### src/rtl/taps_lfsr_pkg.sv
// ============================================================================
// taps_lfsr_pkg : shared FSM encoding and default sizes for taps_lfsr
// Rev 1.0
// ============================================================================
`default_nettype none

package taps_lfsr_pkg;

  localparam int DEF_NUM_OF_TAPS = 8;
  localparam int DEF_SIZE        = 32;
  localparam int BYTE_BITS       = 8;

  localparam int FSM_W = 2;
  localparam logic [FSM_W-1:0] ST_IDLE = 2'd0;
  localparam logic [FSM_W-1:0] ST_LOAD = 2'd1;
  localparam logic [FSM_W-1:0] ST_RUN  = 2'd2;

endpackage

`default_nettype wire

### src/rtl/tap_mask_decode.sv
// ============================================================================
// tap_mask_decode : combinational tap-position list -> LFSR feedback mask
// Rev 1.0
// ============================================================================
`default_nettype none

module tap_mask_decode
  import taps_lfsr_pkg::*;
#(
  parameter int NUM_OF_TAPS = DEF_NUM_OF_TAPS,
  parameter int SIZE        = DEF_SIZE
) (
  input  logic [NUM_OF_TAPS*BYTE_BITS-1:0] i_taps,
  output logic [SIZE-1:0]                  o_mask
);

  // Out-of-range positions (0, >= SIZE) never match; duplicates just re-set the bit.
  always_comb begin
    o_mask         = '0;
    o_mask[SIZE-1] = 1'b1;
    for (int pos = 1; pos < SIZE; pos++) begin
      for (int k = 0; k < NUM_OF_TAPS; k++) begin
        if (int'(i_taps[k*BYTE_BITS +: BYTE_BITS]) == pos) begin
          o_mask[pos-1] = 1'b1;
        end
      end
    end
  end

endmodule

`default_nettype wire

### src/rtl/taps_lfsr.sv
// ============================================================================
// taps_lfsr : Fibonacci LFSR byte generator with runtime tap list and handshake
// Rev 1.0
// ============================================================================
`default_nettype none

module taps_lfsr
  import taps_lfsr_pkg::*;
#(
  parameter int NUM_OF_TAPS = DEF_NUM_OF_TAPS,
  parameter int SIZE        = DEF_SIZE
) (
  input  logic                             clk,
  input  logic                             res,
  input  logic [NUM_OF_TAPS*BYTE_BITS-1:0] taps,
  input  logic                             taps_done,
  input  logic [SIZE-1:0]                  seed,
  input  logic                             ena,
  input  logic                             restart,
  input  logic                             out_ready,
  output logic [BYTE_BITS-1:0]             dout,
  output logic                             dout_valid,
  output logic                             busy
);

  localparam int                CNT_W      = $clog2(BYTE_BITS);
  localparam logic [CNT_W-1:0]  c_CNT_LAST = CNT_W'(BYTE_BITS - 1);
  localparam logic [SIZE-1:0]   c_SEED_ONE = SIZE'(1);

  logic [FSM_W-1:0]     r_fsm;
  logic [FSM_W-1:0]     w_fsm_next;
  logic [SIZE-1:0]      r_lfsr;
  logic [SIZE-1:0]      r_mask;
  logic [SIZE-1:0]      w_mask;
  logic [CNT_W-1:0]     r_bit_cnt;
  logic [BYTE_BITS-1:0] r_dout;
  logic                 r_dout_valid;
  logic                 w_fb;
  logic [SIZE-1:0]      w_lfsr_next;
  logic                 w_stall;
  logic                 w_advance;
  logic                 w_byte_done;

  tap_mask_decode #(
    .NUM_OF_TAPS (NUM_OF_TAPS),
    .SIZE        (SIZE)
  ) u_tap_mask_decode (
    .i_taps (taps),
    .o_mask (w_mask)
  );

  assign w_fb        = ^(r_lfsr & r_mask);
  assign w_lfsr_next = {r_lfsr[SIZE-2:0], w_fb};
  assign w_stall     = r_dout_valid && !out_ready;
  assign w_advance   = ena && !restart && (r_fsm == ST_RUN) && !w_stall;
  assign w_byte_done = w_advance && (r_bit_cnt == c_CNT_LAST);

  always_ff @(posedge clk or negedge res) begin
    if (!res) begin
      r_fsm <= ST_IDLE;
    end else begin
      r_fsm <= w_fsm_next;
    end
  end

  // restart overrides ena; every other transition waits for ena.
  always_comb begin
    w_fsm_next = r_fsm;
    if (restart) begin
      w_fsm_next = ST_IDLE;
    end else if (ena) begin
      case (r_fsm)
        ST_IDLE: if (taps_done) w_fsm_next = ST_LOAD;
        ST_LOAD: w_fsm_next = ST_RUN;
        ST_RUN:  w_fsm_next = ST_RUN;
        default: w_fsm_next = ST_IDLE;
      endcase
    end
  end

  always_comb begin
    busy = (r_fsm != ST_IDLE);
  end

  always_ff @(posedge clk or negedge res) begin
    if (!res) begin
      r_lfsr       <= '0;
      r_mask       <= '0;
      r_bit_cnt    <= '0;
      r_dout       <= '0;
      r_dout_valid <= 1'b0;
    end else if (restart) begin
      r_bit_cnt    <= '0;
      r_dout_valid <= 1'b0;
    end else if (ena) begin
      if (r_fsm == ST_LOAD) begin
        r_mask <= w_mask;
        r_lfsr <= (seed == '0) ? c_SEED_ONE : seed;
      end
      if (w_advance) begin
        r_lfsr    <= w_lfsr_next;
        r_bit_cnt <= r_bit_cnt + 1'b1;
      end
      // A byte completing in the same cycle as a handshake keeps valid high.
      if (w_byte_done) begin
        r_dout       <= w_lfsr_next[BYTE_BITS-1:0];
        r_dout_valid <= 1'b1;
      end else if (r_dout_valid && out_ready) begin
        r_dout_valid <= 1'b0;
      end
    end
  end

  assign dout       = r_dout;
  assign dout_valid = r_dout_valid;

endmodule

`default_nettype wire

### config.mk
export PLATFORM = ihp-sg13g2
export DESIGN_NAME = taps_lfsr
export DESIGN_NICKNAME = d
export VERILOG_FILES = /design/src/rtl/taps_lfsr_pkg.sv /design/src/rtl/tap_mask_decode.sv /design/src/rtl/taps_lfsr.sv
export SDC_FILE = /design/constraint.sdc
export NUM_CORES = 1
export LEC_CHECK = 0
export ABC_CLOCK_PERIOD_IN_PS = 1830
export BUFFER_PORTS_ARGS = -buffer_cell sg13g2_buf_2
export CAP_MARGIN = 20
export CORE_MARGIN = 24
export CORE_UTILIZATION = 48
export CTS_CLUSTER_DIAMETER = 120
export DETAILED_ROUTE_END_ITERATION = 7
export PLACE_DENSITY = 0.7
export SLEW_MARGIN = 30
export SYNTH_ARGS = -nofsm -noshare
export SYNTH_HDL_FRONTEND = slang
export SYNTH_SLANG_ARGS = --single-unit
### constraint.sdc
create_clock -name clk -period 1.83 [get_ports clk]
set_input_delay 0.0915 -clock clk [delete_from_list [all_inputs] [get_ports clk]]
set_output_delay 0.0915 -clock clk [all_outputs]
set_load 0.005 [all_outputs]
After elaboration in Yosys (flattened, before gate mapping)
Index checks and enable logic that the tools add are counted.
- add/sub/neg operators: 1
- $mul: 0
- div/mod/pow operators: 0
- magnitude comparators: 0
- eq/ne operators: 252
- shift-type cells: 0
- multiplexer cells: 262
- bitwise gates (word level): 2
- reductions and logical operators: 24
- operators by type and width (cell ; count):
    == test 8 x 6 -> 1 bit, second input constant ; 128
    == test 8 x 5 -> 1 bit, second input constant ; 64
    == test 8 x 4 -> 1 bit, second input constant ; 32
    2-to-1 mux 1 bit ; 252
    == test 8 x 3 -> 1 bit, second input constant ; 16
    2-to-1 mux 32 bit ; 3
    == test 8 x 2 -> 1 bit, second input constant ; 8
    AND 32 bit ; 1
    logical NOT 32 bit ; 1
    parity 32 bit ; 1
    2-to-1 mux 3 bit ; 3
    AND reduction 3 bit ; 3
    nonzero test 2 bit ; 4
    logical AND 1 bit ; 6
    2-to-1 mux 2 bit ; 3
    AND reduction 2 bit ; 3
    case mux 2 bit (2 select lines) ; 1
    adder 3 x 1 -> 3 bit, second input constant ; 1
    == test 3 bit, second input constant ; 1
    logical NOT 1 bit ; 3
    != test 3 bit, second input constant ; 1
    nonzero test 3 bit ; 1
    == test 2 x 1 -> 1 bit, second input constant ; 1
    == test 2 bit, second input constant ; 1
    other kinds (3) ; 3
- flip-flop bits (word level): 78
- bits in latches: 0
- RAM bits: 0
- ROM bits: 0
- output and inout bits: 10
- logic and storage cells: 547
- memories kept: 0

Logic depth before layout (Yosys ltp)
Gate-level depths: netlist (run 1).
- word-level depth: 9
- gate-level depth with buffers: 8
- mapped depth without buffers: 7

By module
A second synthesis (run 1) with hierarchy kept.
- cell total of the unflattened synthesis: 807
- area, all modules: 11445.0 um^2
- by module, submodules not included (module ; times used ; cells an instance ; area each (um^2)):
    taps_lfsr ; 1 ; 332 ; 6637.7
    tap_mask_decode ; 1 ; 475 ; 4807.3

Least setup slack after synthesis (run 1)
Ideal clock, no wire load.
- path kind: register to register
- start: register r_lfsr[4]
- end: register r_lfsr[0]
- library setup time: 0.119 ns
- arrival time: 0.902 ns
- required time: 1.711 ns
- setup slack: 0.809 ns
- cell stages (with the launch flop): 8
- path buffers: 0
- period minus slack after synthesis: 1.021 ns
- cell sequence: dfrbpq_1 nand2_1 xor2_1 xnor2_1 xnor2_1 xnor2_1 xnor2_1 a21o_1
- longest elaborated chain between the ends: 3
- RTL lines (element ; RTL line ; source):
    start, declared ; taps_lfsr.sv:32 ; logic [SIZE-1:0] r_lfsr;
    start signal, assigned ; taps_lfsr.sv:98 ; r_lfsr <= (seed == '0) ? c_SEED_ONE : seed;
    start signal, assigned ; taps_lfsr.sv:101 ; r_lfsr <= w_lfsr_next;
    AND 32 bit ; taps_lfsr.sv:52 ; assign w_fb = ^(r_lfsr & r_mask);
    parity 32 bit ; taps_lfsr.sv:52 ;
    2-to-1 mux 32 bit ; taps_lfsr.sv:100 ; if (w_advance) begin
Every way passes these cells.
A chain may end at the register's enable or synchronous reset.

Worst setup path in the final report (run 1)
- start: input port restart
- end: register r_lfsr[8]
- longest elaborated chain between the ends: 6
- elaborated cells on any way between the ends: 8
- those cells by class: mux: 1; bitwise: 1; reduce/logical: 6
- RTL lines (element ; RTL line ; source):
    start, declared ; taps_lfsr.sv:19 ; input logic restart,
    logical NOT 1 bit ; taps_lfsr.sv:55 ; assign w_advance = ena && !restart && (r_fsm == ST_RUN) && !w_stall;
    logical AND 1 bit (3 in a row) ; taps_lfsr.sv:55 ;
    nonzero test 2 bit (no line) ; n/a ;
    AND reduction 3 bit (no line) ; n/a ;
Several ways; a longest one is shown, not always the timed one.

==> results of run 1 <==
-- Yosys cell counts --
cell / instances / share of area [%]
inv_1: 7 / 0.39
or2_1: 1 / 0.093
dfrbpq_1: 78 / 39
buf_2: 12 / 1.1
nor2_1: 57 / 4.3
nor2b_2: 1 / 0.13
buf_4: 2 / 0.30
nand3b_1: 1 / 0.13
buf_8: 1 / 0.24
nor4_1: 7 / 0.78
o21ai_1: 2 / 0.19
nand2_1: 111 / 8.3
xnor2_1: 25 / 3.7
xor2_1: 9 / 1.3
and2_1: 9 / 0.84
a21o_1: 2 / 0.26
a22oi_1: 155 / 17
nand4_1: 34 / 3.8
nand2b_1: 23 / 2.1
buf_1: 21 / 1.6
nor3_1: 24 / 2.2
nor3_2: 8 / 1.3
and3_1: 1 / 0.13
mux2_1: 39 / 7.3
nand3_1: 2 / 0.19
nor2_2: 1 / 0.11
nor2b_1: 25 / 2.3
a21oi_2: 1 / 0.15
-- critical path, stage by stage --
cell	delay, ps
dlygate4sd3_1	360
buf_2	110
nor2b_2	80
nand3b_1	110
a21oi_2	180
buf_1	200
buf_1	130
buf_1	170
a22oi_1	120
nand2_1	40
-- registers in the layout (all words and copies together) (netlist names) --
register,flops
dout,8
r_bit_cnt,3
r_lfsr,32
r_mask,32
dout_valid,1
r_fsm,2
-- through the flow --
stage | total power [mW] | cell area [µm²]
after detailed placement | 3.31 | 10700
after floorplan | 3.05 | 9730
after CTS | 5.18 | 11700
after global routing | 5.33 | 11800
after global placement | 3.28 | 10700
final | 5.17 | 11800
-- layout make-up --
class,count,area share (%)
Multi-Input combinational cell,538,47.1
Sequential cell,78,32.4
Timing Repair Buffer,168,13.8
Clock buffer,17,6.35
Inverter,7,0.323
Clock inverter,2,0.0923
-- cells by family after synthesis --
kind of cell,after synthesis,share of synthesized area [%]
simple gates,305,26.8
compound gates,160,17.9
flops,78,39.3
buf+inv,43,3.62
mux,39,7.28
xor+xnor,34,5.08
-- final timing paths --
| kind | from | endpoint | slack (ps) | cells past startpoint |
|---|---|---|---|---|
| max in group asynchronous | res | r_mask[9] | 800 | 5 |
| worst max register to register | r_fsm[0] | r_lfsr[8] | 510 | 7 |
| worst min-delay path | seed[12] | r_lfsr[12] | 10 | 3 |
| worst max-delay path | restart | r_lfsr[8] | 420 | 10 |
| worst min register to register | r_lfsr[31] | r_lfsr[31] | 300 | 2 |
| min in group asynchronous | res | r_fsm[0] | 400 | 2 |
-- per-layer routing --
| layer | vias to the layer above | GRT usage, % | share of wire (%) |
|---|---|---|---|
| Metal3 | 531 | 15.4 | 43 |
| Metal5 | - | 0.0485 | 1.2 |
| Metal4 | 77 | 2.11 | 12 |
| Metal1 | 2797 | - | - |
| Metal2 | 2713 | 23.9 | 44 |
-- power by group through the flow --
| stage | combinational [mW] | clock [mW] | sequential (mW) |
|---|---|---|---|
| floorplan | 0.294 | 0 | 2.76 |
| global placement | 0.471 | 0 | 2.81 |
| detailed placement | 0.486 | 0 | 2.82 |
| CTS | 0.516 | 1.86 | 2.80 |
| global route | 0.581 | 1.93 | 2.83 |
| finish | 0.529 | 1.84 | 2.80 |
==> flow_summary.ini, run 1 <==
[outcome]
status = finished, violations left
violations = fanout limit

[run]
cap_violations = 0

[grt]
grt_pass1_vias = 5913
grt_max_degree = 17
track_usage_pct = 10.1
antenna_found_initial = 0
grt_pass1_wl_um = 41600
gr-total-overflow = 0

[floorplanning]
num_io_pins = 112
initial_core_util_pct = 48.9
core_area_um2 = 19900
placementRows = 37
taps = 0
die_area_um2 = 36200
die_width_um = 190
die_y_um = 190

[setup_path]
cp_data_arrival_time_ps = 1590
startpoint_type = input pin
path_max_fanout = 8
crit_path_end_kind = register
cp.required_ps = 2010
path_class = input pin to register

[route]
wl_metal2_um = 12100
metal3_length_um = 11900
dr_total_vias = 6118
ant_nets = 0
drtIter0Drc = 658
avgRoutedWirePerCell_um = 34.2
wl_um = 27700
wl_metal4_um = 3410
drc = 0
via_per_inst = 7.55
dr.pass1.iters = 5

[placement]
port_buffers = 111
dp_cells = 769
place_congestion = 0.627
dp_worst_setup_slack_ps = 499
hpwl_um = 22400

[timing]
max_slew_margin_pct = 81.1
fin_setup_tns_ps = 0
fin_ws_ps = 417
hold_violations = 0
clock_skew_ps = 7.66
rsz0062_at_grt = no
period_minus_slack_ps = 1410
setup_viol = 0
fanout_violations = 1
drv_slew = 0
finalCritPeriodShare_pct = 77.2
tightest_slew_ps = 474
hold_ws_ps = 12.2
clock.fmax_mhz = 708

[hold_path]
min_path_type = input pin to register

[yosys]
avgSynthCellArea_um2 = 14.8
synthCells = 659
ys_ff_latch = 78
ys_types = 28
yosysWarnings = 1
synth-seq-area-share_pct = 39.3
syn-num-nets = 761
syn_area_um2 = 9730

[clocking]
cts_tree = done
cts_buffer_depth = 2
insertion_delay_ps = 290
cts-root-buf = buf_8
ctsHoldBuffers = 19
postCtsSetupBuffers = 0
htreeDepth = 4
cts_resized = 0
clkSlewWorstSetupHoldPaths_ps = 30
cts_made_buffers = 17
cts_sinks = 78

[final_layout]
final_common_cell = a22oi_1
seqCellArea_um2 = 3820
area_growth_pct = 21.3
fillers = 1061
stdcell_count = 810
nNetsFinal = 912
diodes = 0
multi_input_area_um2 = 5550
drive_above_1_share_pct = 17.3
final_cell_mix = 155 x a22oi_1, 112 x buf_2, 111 x nand2_1
utilization_pct = 59.4

[power]
combPwrFrac_pct = 10.2
worst_ir_drop_vdd_mv = 10.9
swShare_pct = 18.7
switchingPower_uw = 968
p_leak_nw = 582
power.share.clock_pct = 35.6
p_seq_share_pct = 54.2
p_per_area_nw_per_um2 = 439
p_int_mw = 4.21
Power figures use the tool's default switching activity.
==> run 2: changes to the inputs <==
ABC_AREA = 1   (was unset)
ABC_CLOCK_PERIOD_IN_PS = 1390   (was 1830)
PLACE_DENSITY = 0.68   (was 0.7)
clock period = 1.39 ns   (was 1.83 ns; I/O delays follow)
==> run 2 against run 1 <==
- the flow still finishes with violations (fanout limit)
- synthesized cell count is 50% higher
- die area is 16% higher
- sequential cell count stayed put
- non-clock buffer count is 52 higher
- total power is 99% higher
==> flow_summary.ini, run 2 <==
[timing]
setup_viol = 0
finalCritPeriodShare_pct = 96.5
hold_violations = 0
fin_ws_ps = 48.3
clock_skew_ps = 9.38
tightest_slew_ps = 466
clock.fmax_mhz = 745
period_minus_slack_ps = 1340
rsz0062_at_grt = yes
fanout_violations = 1
drv_slew = 0
max_slew_margin_pct = 81.4

[final_layout]
final_cell_mix = 148 x inv_1, 121 x nand3_1, 119 x buf_2
utilization_pct = 60.1
drive_above_1_share_pct = 15.6
area_growth_pct = 20.6
nNetsFinal = 1279
final_common_cell = inv_1
diodes = 0

[grt]
gr-total-overflow = 0
grt_max_degree = 17
grt_pass1_vias = 7662
grt_pass1_wl_um = 51700
antenna_found_initial = 0
track_usage_pct = 10.8

[clocking]
cts-root-buf = buf_8
clkSlewWorstSetupHoldPaths_ps = 30
insertion_delay_ps = 290
cts_sinks = 78
cts_tree = done
htreeDepth = 4
cts_buffer_depth = 2
cts_made_buffers = 17

[hold_path]
min_path_type = input pin to register
hold_path_startpoint = seed[8]

[yosys]
synth_top_area_share_pct = 32.3
yosysWarnings = 1
synth-main-ff-cell = dfrbpq_1
syn-num-nets = 1088
synthCells = 986
synth_commonest_cells = 146 x inv_1, 121 x nand3_1, 112 x nand2_1, 78 x dfrbpq_1, 71 x nor2_1
synth-seq-area-share_pct = 32.3
syn_area_um2 = 11800
ys_ff_latch = 78
yosysMostFrequentCell = inv_1
avgSynthCellArea_um2 = 12.0
ys_types = 35
synth.area.top_cells = dfrbpq_1 32%, nand3_1 9.3%, nand2_1 6.9%
synth_top_area_cell = dfrbpq_1

[floorplanning]
die_area_um2 = 42000
num_io_pins = 112
initial_core_util_pct = 49.9
die_width_um = 205
taps = 0
die_y_um = 205
core_area_um2 = 23700
placementRows = 40

[placement]
hpwl_um = 28500
dp_worst_setup_slack_ps = 109
port_buffers = 111
place_congestion = 0.689

[route]
drtIter0Drc = 821
drc = 0
ant_nets = 0
dr_total_vias = 7823
wl_metal4_um = 3010
metal3_length_um = 15700
wl_metal2_um = 15500
via_per_inst = 6.65
wl_um = 34400
dr.pass1.iters = 5
avgRoutedWirePerCell_um = 29.2

[power]
p_leak_nw = 666
worst_ir_drop_vdd_mv = 12.2
p_per_area_nw_per_um2 = 721

[setup_path]
path_class = input pin to register
path_max_fanout = 8
cp.required_ps = 1560
cp_data_arrival_time_ps = 1510
startpoint_type = input pin
r2r-start = r_fsm[0]
cp-startpoint = restart
crit_path_end_kind = register

[outcome]
violations = fanout limit
status = finished, violations left

[run]
cap_violations = 0
run 2: worst paths after layout:
path | to | slack, ps | depth (start not counted)
min reg2reg | r_mask[31] | 280 | 1
max in group asynchronous | r_mask[10] | 890 | 3
min in group asynchronous | r_mask[20] | 100 | 2
min | r_lfsr[8] | 10 | 3
max reg2reg | r_mask[18] | 110 | 7
max | r_mask[18] | 50 | 10
run 2: critical path, stage by stage:
cell and delay, ps:
dlygate4sd3_1 360, buf_2 100, nor2_2 70, inv_2 50, nor3_2 200, buf_8 150, buf_1 130, nand4_1 170
nor4_1 160, a21oi_1 60
run 2: area by class of cell:
type / count / area [µm²]
fillers: 1344 / 9460
multi-input cells: 702 / 6700
flip-flops and latches: 78 / 3820
repair buffers: 220 / 2100
inverters: 158 / 885
clock buffers: 17 / 749
clock inverters: 2 / 10.9
run 2: what timing repair did:
item	CTS	global route
hold buffers	29	1
endpoints found under the setup margin	0	8
setup buffers	0	0
endpoints found under the hold margin	29	1
gates resized for setup	0	9
run 2: per-stage QoR:
step	power, mW	instances	setup TNS, ps	hold WS (ps)	cell area (µm²)
floorplan	6.94	986	0	128	11800
global placement	7.66	1128	0	229	13000
detailed placement	7.74	1128	0	233	13000
CTS	10.3	1176	0	4.52	14200
global route	10.8	1177	-33.8	18.0	14300
finish	10.3	1177	0	13.0	14300
run 2: per-layer routing:
| metal | share of wire (%) | track usage [%] |
|---|---|---|
| Metal5 | 0.46 | 0 |
| Metal2 | 45 | 25.3 |
| Metal3 | 46 | 17.7 |
| Metal4 | 8.7 | 1.02 |
run 2: where the power goes:
group	switching, mW	internal (mW)
Clock	0.745	1.72
Combinational	1.79	1.41
Sequential	0.421	4.20
run 2: logic make-up (layout without fill, tap and decap cells):
kind of cell    after synthesis  after routing  share of synthesized area (%)
compound gates              142            142                           11.8
xor+xnor                     40             40                           4.91
buf+inv                     206            397                           11.4
flops                        78             78                           32.3
mux                           2              2                          0.307
simple gates                518            518                           39.3
